### src/rtl/uart_pkg.sv
// Shared UART definitions: FSM state encoding, parity mode codes and the
// default bit-period divisor for the board clock at 115200 baud.
// UART_TX_BREAK_EN adds the BREAK and MARK states used by line-break support.
package uart_pkg;

   localparam int PAR_NONE = 0;
   localparam int PAR_ODD  = 1;
   localparam int PAR_EVEN = 2;

   localparam int BOARD_CLK_HZ     = 50_000_000;
   localparam int UART_BAUD        = 115_200;
   // Rounded to the nearest whole clock count per bit.
   localparam int DEFAULT_BAUD_DIV = (BOARD_CLK_HZ + UART_BAUD / 2) / UART_BAUD;

   typedef enum logic [2:0] {
      ST_IDLE   = 3'd0,
      ST_START  = 3'd1,
      ST_DATA   = 3'd2,
      ST_PARITY = 3'd3,
      ST_STOP   = 3'd4
`ifdef UART_TX_BREAK_EN
      ,
      ST_BREAK  = 3'd5,
      ST_MARK   = 3'd6
`endif
   } uart_state_t;

endpackage

### src/rtl/uart_baud_tick.sv
// Bit-period timer: a down-counter loaded with the divisor D that flags the
// last clock of every bit period. Shared by the transmitter and receiver.
module uart_baud_tick #(
   parameter int DIV_W = 16
) (
   input  logic             i_clk,
   input  logic             i_rstn,
   input  logic             i_load,
   input  logic             i_en,
   input  logic [DIV_W-1:0] i_div,
   output logic             o_tick
);

   logic [DIV_W-1:0] cnt_reg;
   logic [DIV_W-1:0] cnt_next;

   // Counting D-1 down to 0 gives exactly D cycles per bit.
   assign o_tick = i_en && (cnt_reg == '0);

   // Next count: restart on load or at the end of each bit, else count down.
   always_comb begin
      cnt_next = cnt_reg;
      if (i_load || o_tick) begin
         cnt_next = i_div - DIV_W'(1);
      end else if (i_en) begin
         cnt_next = cnt_reg - DIV_W'(1);
      end
   end

   // Counter register.
   always_ff @(posedge i_clk or negedge i_rstn) begin
      if (!i_rstn) begin
         cnt_reg <= '0;
      end else begin
         cnt_reg <= cnt_next;
      end
   end

endmodule

### src/rtl/uart_tx_cfg.sv
// Configurable UART transmitter: DATA_BITS data bits (LSB first), optional
// odd/even parity, 1 or 2 stop bits; bit period taken from i_baud_div when a
// frame is accepted. Strobe/busy/done handshake.
// Optional line break support is built when UART_TX_BREAK_EN is defined.
module uart_tx_cfg
   import uart_pkg::*;
#(
   parameter int DATA_BITS = 8,
   parameter int PARITY    = 0,
   parameter int STOP_BITS = 1,
   parameter int DIV_W     = 16
) (
   input  logic                 i_clk,
   input  logic                 i_rstn,
   input  logic [DIV_W-1:0]     i_baud_div,
   input  logic [DATA_BITS-1:0] i_tx_data,
   input  logic                 i_tx_en,
`ifdef UART_TX_BREAK_EN
   input  logic                 i_break,
`endif
   output logic                 o_txd,
   output logic                 o_tx_busy,
   output logic                 o_tx_done
);

   if (DATA_BITS < 5 || DATA_BITS > 9) begin : g_bad_data_bits
      $error("uart_tx_cfg: DATA_BITS must be in 5..9");
   end
   if (PARITY < 0 || PARITY > 2) begin : g_bad_parity
      $error("uart_tx_cfg: PARITY must be 0, 1 or 2");
   end
   if (STOP_BITS < 1 || STOP_BITS > 2) begin : g_bad_stop_bits
      $error("uart_tx_cfg: STOP_BITS must be 1 or 2");
   end
   if (DIV_W < 2) begin : g_bad_div_w
      $error("uart_tx_cfg: DIV_W must be at least 2");
   end

   localparam logic [3:0] LAST_DATA = 4'(DATA_BITS - 1);
   localparam logic [3:0] LAST_STOP = 4'(STOP_BITS - 1);

   uart_state_t          state_reg, state_next;
   logic [3:0]           bit_reg, bit_next;
   logic [DATA_BITS-1:0] shift_reg, shift_next;
   logic                 par_reg, par_next;
   logic [DIV_W-1:0]     div_reg, div_next;
   logic                 txd_reg, txd_next;
   logic                 done_reg, done_next;
   logic                 load;
   logic                 tick;
   logic                 busy;
   logic                 break_start;
   logic                 frame_start;
   logic [DIV_W-1:0]     eff_div;
   logic [DIV_W-1:0]     tick_div;
   logic [DATA_BITS:0]   xor_chain;
   logic                 par_bit;

   // Parity of the incoming word, folded bit by bit.
   assign xor_chain[0] = 1'b0;
   for (genvar gi = 0; gi < DATA_BITS; gi++) begin : g_par
      assign xor_chain[gi+1] = xor_chain[gi] ^ i_tx_data[gi];
   end
   assign par_bit = (PARITY == PAR_ODD) ? ~xor_chain[DATA_BITS] : xor_chain[DATA_BITS];

   // A divisor below 2 would make bits shorter than the counter can time.
   assign eff_div  = (i_baud_div < DIV_W'(2)) ? DIV_W'(2) : i_baud_div;
   assign tick_div = (state_reg == ST_IDLE) ? eff_div : div_reg;
   assign busy     = (state_reg != ST_IDLE);

`ifdef UART_TX_BREAK_EN
   logic min_reg, min_next;  // break has already lasted one full bit time
   assign break_start = (state_reg == ST_IDLE) && i_break;
`else
   assign break_start = 1'b0;
`endif
   // Break takes priority over data in IDLE.
   assign frame_start = (state_reg == ST_IDLE) && i_tx_en && !break_start;

   uart_baud_tick #(
      .DIV_W (DIV_W)
   ) u_baud (
      .i_clk  (i_clk),
      .i_rstn (i_rstn),
      .i_load (load),
      .i_en   (busy),
      .i_div  (tick_div),
      .o_tick (tick)
   );

   // Next-state logic; the line level follows the state being entered.
   always_comb begin
      state_next = state_reg;
      bit_next   = bit_reg;
      shift_next = shift_reg;
      par_next   = par_reg;
      div_next   = div_reg;
      done_next  = 1'b0;
      load       = 1'b0;
      txd_next   = 1'b1;
`ifdef UART_TX_BREAK_EN
      min_next   = min_reg;
`endif
      case (state_reg)
         ST_IDLE: begin
            if (frame_start) begin
               state_next = ST_START;
               shift_next = i_tx_data;
               par_next   = par_bit;
               div_next   = eff_div;
               bit_next   = '0;
               load       = 1'b1;
            end
`ifdef UART_TX_BREAK_EN
            if (break_start) begin
               state_next = ST_BREAK;
               div_next   = eff_div;
               min_next   = 1'b0;
               load       = 1'b1;
            end
`endif
         end
         ST_START: begin
            if (tick) begin
               state_next = ST_DATA;
               bit_next   = '0;
            end
         end
         ST_DATA: begin
            if (tick) begin
               shift_next = shift_reg >> 1;
               if (bit_reg == LAST_DATA) begin
                  bit_next   = '0;
                  state_next = (PARITY != PAR_NONE) ? ST_PARITY : ST_STOP;
               end else begin
                  bit_next = bit_reg + 4'd1;
               end
            end
         end
         ST_PARITY: begin
            if (tick) begin
               state_next = ST_STOP;
               bit_next   = '0;
            end
         end
         ST_STOP: begin
            if (tick) begin
               if (bit_reg == LAST_STOP) begin
                  state_next = ST_IDLE;
                  bit_next   = '0;
                  done_next  = 1'b1;
               end else begin
                  bit_next = bit_reg + 4'd1;
               end
            end
         end
`ifdef UART_TX_BREAK_EN
         ST_BREAK: begin
            if (tick) begin
               min_next = 1'b1;
            end
            // Release only once a full bit time of low has been driven.
            if (!i_break && (tick || min_reg)) begin
               state_next = ST_MARK;
               load       = 1'b1;
            end
         end
         ST_MARK: begin
            if (tick) begin
               state_next = ST_IDLE;
            end
         end
`endif
         default: begin
            state_next = ST_IDLE;
            bit_next   = '0;
         end
      endcase

      case (state_next)
         ST_START:  txd_next = 1'b0;
         ST_DATA:   txd_next = shift_next[0];
         ST_PARITY: txd_next = par_next;
`ifdef UART_TX_BREAK_EN
         ST_BREAK:  txd_next = 1'b0;
`endif
         default:   txd_next = 1'b1;
      endcase
   end

   // State, datapath and registered line outputs.
   always_ff @(posedge i_clk or negedge i_rstn) begin
      if (!i_rstn) begin
         state_reg <= ST_IDLE;
         bit_reg   <= '0;
         shift_reg <= '0;
         par_reg   <= 1'b0;
         div_reg   <= DIV_W'(DEFAULT_BAUD_DIV);
         txd_reg   <= 1'b1;
         done_reg  <= 1'b0;
      end else begin
         state_reg <= state_next;
         bit_reg   <= bit_next;
         shift_reg <= shift_next;
         par_reg   <= par_next;
         div_reg   <= div_next;
         txd_reg   <= txd_next;
         done_reg  <= done_next;
      end
   end

`ifdef UART_TX_BREAK_EN
   // Minimum-length flag for the current break.
   always_ff @(posedge i_clk or negedge i_rstn) begin
      if (!i_rstn) begin
         min_reg <= 1'b0;
      end else begin
         min_reg <= min_next;
      end
   end
`endif

   assign o_txd     = txd_reg;
   assign o_tx_busy = busy;
   assign o_tx_done = done_reg;

endmodule

### config.mk
export PLATFORM = ihp-sg13g2
export DESIGN_NAME = uart_tx_cfg
export DESIGN_NICKNAME = d
export VERILOG_FILES = /design/src/rtl/uart_pkg.sv /design/src/rtl/uart_baud_tick.sv /design/src/rtl/uart_tx_cfg.sv
export SDC_FILE = /design/constraint.sdc
export NUM_CORES = 1
export LEC_CHECK = 0
export BUFFER_PORTS_ARGS = -buffer_cell sg13g2_buf_2
export CORE_MARGIN = 22
export CORE_UTILIZATION = 46
export CTS_BUF_LIST = sg13g2_buf_16
export DETAILED_ROUTE_END_ITERATION = 6
export PLACE_DENSITY = 0.66
export SKIP_CTS_REPAIR_TIMING = 1
export SLEW_MARGIN = 20
export SYNTH_ARGS = -nofsm -noshare
export SYNTH_HDL_FRONTEND = slang
export SYNTH_SLANG_ARGS = --single-unit
export TNS_END_PERCENT = 1
### constraint.sdc
create_clock -name i_clk -period 2.9 [get_ports i_clk]
set_input_delay 0.29 -clock i_clk [delete_from_list [all_inputs] [get_ports i_clk]]
set_output_delay 0.29 -clock i_clk [all_outputs]
set_load 0.01 [all_outputs]
* Yosys cells after proc, flatten, opt, wreduce, memory -nomap -nowiden *
Cells that the tools add are included.

word-level totals
  ROM bits = 0
  word-level logic and storage cells = 75
  output and inout port bits = 3
  bits in latches = 0
  memory bits (writable) = 0
  memories kept = 0
  register bits = 50

cells by class
  divide/modulo/power cells = 0
  $add $sub $neg = 3
  order comparisons = 1
  shift-type cells = 0
  multipliers = 0
  bitwise gates (word level) = 7
  mux-type cells = 30
  eq/ne operators = 12
  reductions and logical operators = 13

operators by type and width
  cell                                                  number
  2-to-1 mux 16 bit                                     4
  subtractor 16 x 1 -> 16 bit (second input constant)   2
  2-to-1 mux 4 bit                                      6
  2-to-1 mux 3 bit                                      7
  zero test 16 bit                                      1
  < comparator 16 x 2 -> 1 bit (second input constant)  1
  2-to-1 mux 8 bit                                      2
  one-hot mux 4 bit (4 select lines)                    1
  one-hot mux 8 bit (2 select lines)                    1
  one-hot mux 3 bit (5 select lines)                    1
  == test 3 x 2 -> 1 bit (second input constant)        4
  != test 2 x 1 -> 1 bit (second input constant)        4
  2-to-1 mux 1 bit                                      7
  XOR 1 bit                                             7
  == test 3 x 1 -> 1 bit (second input constant)        2
  adder 4 x 1 -> 4 bit (second input constant)          1
  == test 4 x 3 -> 1 bit (second input constant)        1
  zero test 4 bit                                       1
  AND reduction 4 bit                                   1
  nonzero test 2 bit                                    2
  == test 3 bit (second input constant)                 1
  zero test 3 bit                                       1
  one-hot mux 1 bit (3 select lines)                    1
  AND reduction 3 bit                                   1
  other kinds (5)                                       6

* Logic depth before layout (Yosys ltp) *
Gate-level depths: netlist (run 1).

  word-level depth = 10
  mapped depth = 12
  gate-level depth less buffers = 10

* By module *
A second synthesis (run 1) with hierarchy kept.

second synthesis, totals
  cells, all modules = 408
  area total of the unflattened synthesis = 6,226.5 sq um

by module, submodules not included
  module          area each (sq um)  cells each  instances
  uart_tx_cfg     3,274.6            187         1
  uart_baud_tick  2,951.9            221         1

* Worst setup path after synthesis (run 1) *
OpenSTA, ideal clock, no wires.

  kind = input to register
  from = input port i_baud_div[13]
  to = register u_baud.cnt_reg[15]
  path slack = 1.047 ns
  stages = 9
  data arrival time = 1.736 ns
  setup time = 0.117 ns
  data required time = 2.783 ns
  path through = nor4_1 -> nand4_1 -> a21o_1 -> a22oi_1 -> o21ai_1 -> nor4_2 -> nand4_1 -> or4_1 -> and3_1

on the way
  cells in the longest elaborated chain, start to end = 5

ends and longest elaborated chain
  what                             line                  text
  start, declared                  uart_tx_cfg.sv:15     input logic [DIV_W-1:0] i_baud_div,
  < comparator 16 x 2 -> 1 bit     uart_tx_cfg.sv:67     assign eff_div = (i_baud_div < DIV_W'(2)) ? DIV_W'(2) : i_baud_div;
  2-to-1 mux 16 bit (*)            uart_tx_cfg.sv:67
  2-to-1 mux 16 bit (*)            uart_tx_cfg.sv:68     assign tick_div = (state_reg == ST_IDLE) ? eff_div : div_reg;
  subtractor 16 x 1 -> 16 bit (*)  uart_baud_tick.sv:24  cnt_next = i_div - DIV_W'(1);
  2-to-1 mux 16 bit (*)            uart_baud_tick.sv:23  if (i_load || o_tick) begin
  end signal, assigned             uart_baud_tick.sv:35  cnt_reg <= cnt_next;
  end, declared                    uart_baud_tick.sv:14  logic [DIV_W-1:0] cnt_reg;

Mark *: on every way between the ends. The rest lies on a longest branch, timed or not.
A chain may end at the register's enable or synchronous reset.

* Worst setup path in the final report (run 1) *
  from = register u_baud.cnt_reg[6]
  to = register u_baud.cnt_reg[15]

on the way
  cells in the longest elaborated chain, start to end = 4
  elaborated cells on any way between the ends = 7

ends and longest elaborated chain
  what
  branches (longest 4 deep; another with subtractor 16 x 1 -> 16 bit)

Several ways; the timed one is not identified. The select of a mux whose other input is x is not followed.

==> impl_metrics.tcl, run 1 <==
set metrics [dict create \
    powerDensity_nw_per_um2 343 \
    antenna_found_initial 0 \
    hold_depth 2 \
    finalClockSkew_ns 0.00298 \
    slew_headroom_pct 86.4 \
    period_share_pct 78.5 \
    slew_viol_final 0 \
    insertedDiodeCount 0 \
    die_h_um 151 \
    reg2reg_depth 10 \
    syn_to_final_growth_pct 14.5 \
    grt.total_usage_pct 6.26 \
    slowest_stage "and4_1" \
    cts.sinks 50 \
    r2r-end "u_baud.cnt_reg[15]$_DFFE_PN0P_" \
    insertion_delay_ns 0.16 \
    fin_setup_tns_ns 0 \
    yosys_register_bits 50 \
    grt_pass1_vias 2658 \
    cts_root_buffer "buf_16" \
    critPathTopFamily "simple AND/OR/NAND/NOR gates" \
    min_from "div_reg[10]$_DFFE_PN0P_" \
    crit_buf_inv 1 \
    rsz0062_at_grt "no" \
    taps 0 \
    cts_tree "built" \
    drc_errors 0 \
    globalplace.congestion 0.482 \
    initial_core_util_pct 46.6 \
    worst_pin_slew_ns 0.342 \
    cts_max_path_buffers 2 \
    worst_ep_arrival_time_ns 2.33 \
    routed_via_density 6.33 \
    rows 28 \
    vias 2562 \
    hp-class "register to register" \
    io_pins 30 \
    final_nets 428 \
    routed_wirelength_mm 9.88 \
    slowest_delay_ns 0.34 \
    grt_max_degree 9 \
    peakVddDrop_mv 5.83 \
    synth_cell_types 32 \
    clock.fmax_ghz 0.439 \
    clk_pin_slew_ns 0.02 \
    antenna_left 0 \
    mostFrequentLayoutCell "nand2_1" \
    min_to "div_reg[10]$_DFFE_PN0P_" \
    ys_warn_count 1 \
    dp_hpwl_mm 7.80 \
    end_kind "register" \
    dieArea_sq_um 22700 \
    drive_above_1_share_pct 10.4 \
    critPathLaunchType "register" \
    reg2reg_from "u_baud.cnt_reg[6]$_DFFE_PN0P_" \
    rrSetupSlack_ns 0.62 \
    syn_inst 351 \
    synth_ff_type "dfrbpq_1" \
    crit_path_max_fanout 8 \
    grt_pass1_wl_mm 15.9 \
    status "complete, no violations" \
    path_depth 10 \
    period_needed_ns 2.28 \
    yosysSeqAreaShare_pct 46.9 \
    wl_per_cell_um 24.4 \
    critical_path_class "register to register" \
    worst_slack_ns 0.623 \
    maxCapViolations 0 \
    crit_chain "nor4_1 -> and4_1 -> buf_1 -> a22oi_1 -> o21ai_1 -> nand3_1 -> nor4_2 -> nand4_1 -> or4_1 -> and3_1" \
    overflow 0 \
    layout_common_cells "nand2_1 (52), o21ai_1 (51), dfrbpq_1 (50), buf_2 (29)" \
    fin_util_pct 53.3 \
    io_buffers 29 \
    drt_iter0_drc 118 \
    htree_num_levels 3 \
    syn_area_sq_um 5230 \
    fp.dieW_um 151 \
    dp_slack_ns 0.644 \
    synth.net_count 378 \
    drv_fanout 0 \
    cellLeakagePower_nw 359 \
    hold_violations 0 \
    numCtsBuffers 9 \
    first_pass_iters 4 \
    postSynthAreaPerCell_sq_um 14.9 \
    setup_violations 0 \
    core_region_area_sq_um 11200 \
    worstPathRequired_ns 2.95 \
]
==> routing by layer <==
metal | global-route usage (%) | wire length [um] | vias to the layer above
Metal3 | 10.1 | 4580 | 28
Metal2 | 15.6 | 5120 | 1182
Metal1 | - | - | 1352
Metal4 | 0 | 169 | 0
Metal5 | 0 | 0 | -
==> metrics by stage <==
stage / power [W] / instance area (sq um) / cells / hold slack, ns
CTS: 0.00206 / 5980 / 405 / 0.269
detailed placement: 0.00138 / 5540 / 390 / 0.279
finish: 0.00205 / 5980 / 405 / 0.284
floorplan: 0.00130 / 5230 / 351 / 0.262
global route: 0.00213 / 5980 / 405 / 0.272
global placement: 0.00138 / 5540 / 390 / 0.274
==> how the worst max path moves through the flow <==
stage                                   from                        endpoint  slack (ns)
6_report       u_baud.cnt_reg[6]$_DFFE_PN0P_  u_baud.cnt_reg[15]$_DFFE_PN0P_        0.62
5_1_grt               state_reg[1]$_DFF_PN0_  u_baud.cnt_reg[15]$_DFFE_PN0P_        0.42
4_1_cts               state_reg[1]$_DFF_PN0_  u_baud.cnt_reg[15]$_DFFE_PN0P_        0.63
3_5_place_dp          state_reg[1]$_DFF_PN0_  u_baud.cnt_reg[15]$_DFFE_PN0P_        0.64
3_3_place_gp          state_reg[1]$_DFF_PN0_  u_baud.cnt_reg[15]$_DFFE_PN0P_        0.71
2_1_floorplan                 i_baud_div[13]  u_baud.cnt_reg[15]$_DFFE_PN0P_        1.05
==> power by group <==
| group | internal [W] | total, W | switching (W) |
|---|---|---|---|
| logic | 0.000124 | 0.000270 | 0.000146 |
| clock network | 0.000457 | 0.000674 | 0.000216 |
| registers | 0.00106 | 0.00111 | 0.0000545 |
==> cell type report <==
| type | instances | area [sq um] |
|---|---|---|
| clock buffers | 9 | 408 |
| clock inverters | 6 | 32.7 |
| inverters | 22 | 122 |
| fillers | 647 | 5240 |
| repair buffers | 57 | 466 |
| flip-flops and latches | 50 | 2450 |
| multi-input cells | 261 | 2510 |
==> cells by family after synthesis <==
group	count (synthesis)	share of synthesized area, %
xor+xnor	17	4.72
flops	50	46.9
simple gates	148	24.6
buf+inv	40	5.21
mux	5	1.74
compound gates	91	16.9
==> synth_stat cells (5+ instances only) <==
master	instances	area, sq um
a21o_1	5	63.5
or2_1	5	45.4
xnor2_1	14	203
nand3_1	11	99.8
dfrbpq_1	50	2450
buf_1	13	94.3
nand2_1	52	377
a21oi_1	16	145
o21ai_1	51	463
nor4_1	9	98.0
a22oi_1	18	195
nand2b_1	7	63.5
mux2_1	5	90.7
nor2_1	28	203
nor3_1	11	99.8
inv_1	21	114
==> tightest hold or removal path, cell delays in order (launching register included) <==
cell,delay [ns]
dfrbpq_1,0.18
nand2_1,0.04
o21ai_1,0.04
No activity file was read; power rests on OpenSTA's default activity.
==> inputs of run 2 (changes only) <==
PLACE_DENSITY = 0.68   (was 0.66)
clock period = 1.8 ns   (was 2.9 ns; I/O delays follow)
==> run 2 against run 1 <==
  * Combinational power increased by 110%
  * Register-to-register slack got worse by 0.61 ns
  * Clock power rose by 59%
  * Largest cell class unchanged
  * Largest power group unchanged
==> impl_metrics.tcl, run 2 (synthesis gave the netlist of run 1 again) <==
set metrics [dict create \
    clock.fmax_ghz 0.560 \
    cts_max_path_buffers 2 \
    htree_num_levels 3 \
    slew_headroom_pct 89.4 \
    rows 28 \
    clk_pin_slew_ns 0.02 \
    period_needed_ns 1.79 \
    worstPathRequired_ns 1.83 \
    pwr-share-clk_pct 31.3 \
    overflow 0 \
    antenna_left 0 \
    initial_core_util_pct 46.6 \
    insertion_delay_ns 0.16 \
    pwr-share-comb_pct 16.2 \
    insertedDiodeCount 0 \
    hold_violations 0 \
    final_nets 480 \
    antenna_found_initial 0 \
    grt_max_degree 9 \
    power_switching_w 0.000705 \
    critPathLaunchType "register" \
    cts_root_buffer "buf_16" \
    status "complete, no violations" \
    die_h_um 151 \
    globalplace.congestion 0.498 \
    grt_pass1_vias 2793 \
    worst_pin_slew_ns 0.265 \
    cts.sinks 50 \
    drt_iter0_drc 150 \
    critical_path_class "register to register" \
    fin_cells 457 \
    io_pins 30 \
    mostFrequentLayoutCell "buf_1" \
    crit_path_max_fanout 5 \
    worst_ep_arrival_time_ns 1.82 \
    peakVddDrop_mv 6.15 \
    end_kind "register" \
    numCtsBuffers 9 \
    finalClockSkew_ns 0.00444 \
    grt.total_usage_pct 6.46 \
    io_buffers 29 \
    vias 2697 \
    slew_viol_final 0 \
    dieArea_sq_um 22700 \
    fin_util_pct 58.0 \
    hp-class "input pin to register" \
    layout_common_cells "buf_1 (67), nand2_1 (52), o21ai_1 (51), dfrbpq_1 (43), buf_2 (38)" \
    taps 0 \
    routed_wirelength_mm 10.3 \
    maxCapViolations 0 \
    first_pass_iters 4 \
    powerDensity_nw_per_um2 525 \
    wl_per_cell_um 22.5 \
    routed_via_density 5.90 \
    setup_violations 0 \
    internal_power_w 0.00271 \
    grt_pass1_wl_mm 16.4 \
    power_frac_seq_pct 52.5 \
    cts_tree "built" \
    total_power_w 0.00342 \
    drv_fanout 0 \
    dp.cells 432 \
    rsz0062_at_grt "yes" \
    fp.dieW_um 151 \
    period_share_pct 99.2 \
    drive_above_1_share_pct 15.1 \
    dp_hpwl_mm 8.05 \
    drc_errors 0 \
    syn_to_final_growth_pct 24.5 \
    core_region_area_sq_um 11200 \
    cellLeakagePower_nw 332 \
    swShare_pct 20.6 \
]
## run 2: changes by cell type in the layout (fill, tap and decap cells not counted), sizes merged
cell / change
buf: +52
## run 2: per-stage QoR
step	instance area, sq um	hold slack, ns	setup slack, ns	setup TNS [ns]
after floorplan	5280	0.261	0.00749	0
after global placement	5930	0.272	0.0399	0
after detailed placement	5930	0.281	-0.0131	-0.0131
after CTS	6370	0.174	-0.0345	-0.0489
after global routing	6510	0.174	-0.134	-0.547
final	6510	0.183	0.0137	0
## run 2: power groups by stage
stage          registers [W]  clock network [W]  logic (W)
2_1_floorplan        0.00178                  0   0.000329
3_3_place_gp         0.00180                  0   0.000519
3_5_place_dp         0.00180                  0   0.000524
4_1_cts              0.00179            0.00109   0.000526
5_1_grt              0.00181            0.00113   0.000613
6_report             0.00180            0.00107   0.000554
## run 2: per-layer routing
| layer | routed length [um] | GRT usage (%) |
|---|---|---|
| Metal5 | 0 | 0 |
| Metal3 | 4650 | 10.5 |
| Metal2 | 5250 | 16.0 |
| Metal4 | 375 | 0 |
## run 2: critical path, stage by stage (launching register included)
cell	delay [ns]
dfrbpq_2	0.19
nor4_2	0.18
and4_2	0.24
buf_8	0.09
nand3_1	0.10
a22oi_1	0.12
o21ai_1	0.13
nor4_2	0.14
buf_2	0.13
nand3_1	0.12
xnor2_1	0.12
o21ai_1	0.09
## run 2: final cells by class
cell class	instances	area [sq um]
Inverter	22	122
Multi-Input combinational cell	261	2570
Sequential cell	50	2460
Clock buffer	9	408
Clock inverter	6	32.7
Timing Repair Buffer	109	916
Fill cell	621	4720
## run 2: path summary, 6_finish.rpt
| kind | from | end | slack [ns] | depth (start not counted) |
|---|---|---|---|---|
| setup / recovery | u_baud.cnt_reg[10]$_DFFE_PN0P_ | u_baud.cnt_reg[13]$_DFFE_PN0P_ | 0.01 | 11 |
| hold / removal | i_baud_div[8] | div_reg[8]$_DFFE_PN1P_ | 0.18 | 2 |
| setup reg to reg | u_baud.cnt_reg[10]$_DFFE_PN0P_ | u_baud.cnt_reg[13]$_DFFE_PN0P_ | 0.01 | 11 |
| hold reg to reg | div_reg[5]$_DFFE_PN1P_ | div_reg[5]$_DFFE_PN1P_ | 0.29 | 2 |
| max in group asynchronous | i_rstn | div_reg[10]$_DFFE_PN0P_ | 0.99 | 3 |
| min in group asynchronous | i_rstn | state_reg[1]$_DFF_PN0_ | 0.26 | 1 |
==> inputs of run 3 (changes only) <==
CTS_BUF_LIST = sg13g2_buf_2   (was sg13g2_buf_16)
==> run 3 against run 2 <==
  * Clock skew grew 0.0075 ns
  * Setup slack worse by 0.017 ns
  * Utilization fell by 3.3 points
  * Routed wire length fell by 0.93%
  * Clock power fell by 67%
  * Largest power group unchanged
  * The run now ends with negative setup slack unresolved
  * Largest cell class unchanged
==> impl_metrics.tcl, run 3 (synthesis gave the netlist of run 1 again) <==
set metrics [dict create \
    period_share_pct 100 \
    fin_area_sq_um 6140 \
    wl_metal4_um 311 \
    critical_path_class "register to register" \
    clock.fmax_ghz 0.554 \
    dpl_cell_area_sq_um 5930 \
    power_frac_seq_pct 66.3 \
    pwr-share-comb_pct 20.5 \
    crit_path_max_fanout 5 \
    drive_above_1_share_pct 14.5 \
    cellLeakagePower_nw 344 \
    dp_hpwl_mm 8.05 \
    worst_pin_slew_ns 0.256 \
    highest_layer "Metal5" \
    syn_to_final_growth_pct 17.5 \
    core_region_area_sq_um 11200 \
    vias 2751 \
    fin_util_pct 54.7 \
    slew_headroom_pct 89.8 \
    dp.cells 432 \
    drt_iter0_drc 129 \
    critPathLaunchType "register" \
    insertion_delay_ns 0.28 \
    end_kind "register" \
    numCtsBuffers 9 \
    route.metal3.wl_mm 4.74 \
    globalplace.congestion 0.498 \
    worst_ep_arrival_time_ns 1.97 \
    worst_slack_ns -0.00359 \
    antenna_found_initial 0 \
    htree_num_levels 3 \
    taps 0 \
    power_switching_w 0.000612 \
    routed_via_density 6.05 \
    routed_wirelength_mm 10.2 \
    swShare_pct 22.9 \
    antenna_left 0 \
    clk_pin_slew_ns 0.08 \
    drc_errors 0 \
    initial_core_util_pct 46.6 \
    finalClockSkew_ns 0.0119 \
    maxCapViolations 0 \
    rows 28 \
    dieArea_sq_um 22700 \
    period_needed_ns 1.80 \
    wl_per_cell_um 22.4 \
    final_nets 478 \
    slew_viol_final 0 \
    io_buffers 29 \
    violations "negative setup slack" \
    cts_root_buffer "buf_2" \
    cts_tree "built" \
    metal2_length_mm 5.12 \
    rsz0062_at_grt "yes" \
    grt_pass1_wl_mm 16.2 \
    cts.sinks 50 \
    hold_violations 0 \
    die_h_um 151 \
    powerDensity_nw_per_um2 436 \
    worstPathRequired_ns 1.97 \
    insertedDiodeCount 0 \
    grt.total_usage_pct 6.46 \
    cts_max_path_buffers 2 \
    grt_max_degree 9 \
    status "finished, violations left" \
    internal_power_w 0.00207 \
    fp.dieW_um 151 \
    mostFrequentLayoutCell "buf_1" \
    setup_violations 2 \
    grt_pass1_vias 2789 \
    reg2reg_depth 11 \
    hp-class "input pin to register" \
    first_pass_iters 4 \
    io_pins 30 \
    layout_common_cells "buf_1 (65), nand2_1 (52), o21ai_1 (51), buf_2 (48), dfrbpq_1 (45)" \
    peakVddDrop_mv 3.00 \
    pwr-share-clk_pct 13.2 \
    drv_fanout 0 \
    overflow 0 \
    fin_cells 455 \
    hold_depth 2 \
]
## run 3: area by class of cell
type / count / area [sq um]
multi-input cells: 261 / 2560
fillers: 650 / 5090
flip-flops and latches: 50 / 2460
repair buffers: 107 / 887
clock buffers: 9 / 81.6
inverters: 22 / 122
clock inverters: 6 / 32.7
## run 3: metal layers
| metal | track usage [%] | up-vias |
|---|---|---|
| Metal4 | 0 | 2 |
| Metal5 | 0 | - |
| Metal2 | 15.8 | 1239 |
| Metal3 | 10.7 | 57 |
| Metal1 | - | 1453 |
## run 3: path summary, 6_finish.rpt
kind	from	endpoint	slack, ns
worst max-delay path	u_baud.cnt_reg[10]$_DFFE_PN0P_	u_baud.cnt_reg[15]$_DFFE_PN0P_	-0.004
worst min-delay path	i_baud_div[8]	div_reg[8]$_DFFE_PN1P_	0.06
worst max register to register	u_baud.cnt_reg[10]$_DFFE_PN0P_	u_baud.cnt_reg[15]$_DFFE_PN0P_	-0.004
worst min register to register	div_reg[5]$_DFFE_PN1P_	div_reg[5]$_DFFE_PN1P_	0.30
max in group asynchronous	i_rstn	u_baud.cnt_reg[12]$_DFFE_PN0P_	1.10
min in group asynchronous	i_rstn	o_txd$_DFF_PN1_	0.15
## run 3: critical path, cell delays in order (launching register included)
cell and delay (ns):
dfrbpq_2 0.21, nor4_2 0.18, and4_2 0.26, buf_8 0.09
nand3_1 0.10, a22oi_1 0.12, o21ai_1 0.14, nor4_2 0.14
nand4_1 0.12, buf_2 0.12, or4_1 0.15, and3_1 0.08
## run 3: power groups by stage
stage	Sequential, W	Clock, W	Combinational [W]
after global routing	0.00179	0.000407	0.000607
after global placement	0.00180	0	0.000519
after floorplan	0.00178	0	0.000329
after CTS	0.00177	0.000365	0.000526
after detailed placement	0.00180	0	0.000524
final	0.00178	0.000352	0.000550
## run 3: per-stage QoR
| stage | setup slack (ns) | hold slack, ns | total power [W] | setup TNS, ns |
|---|---|---|---|---|
| global placement | 0.0399 | 0.272 | 0.00232 | 0 |
| floorplan | 0.00749 | 0.261 | 0.00211 | 0 |
| detailed placement | -0.0131 | 0.281 | 0.00232 | -0.0131 |
| global route | -0.144 | 0.0246 | 0.00280 | -0.730 |
| CTS | -0.0653 | 0.0449 | 0.00266 | -0.141 |
| finish | -0.00359 | 0.0587 | 0.00268 | -0.00450 |
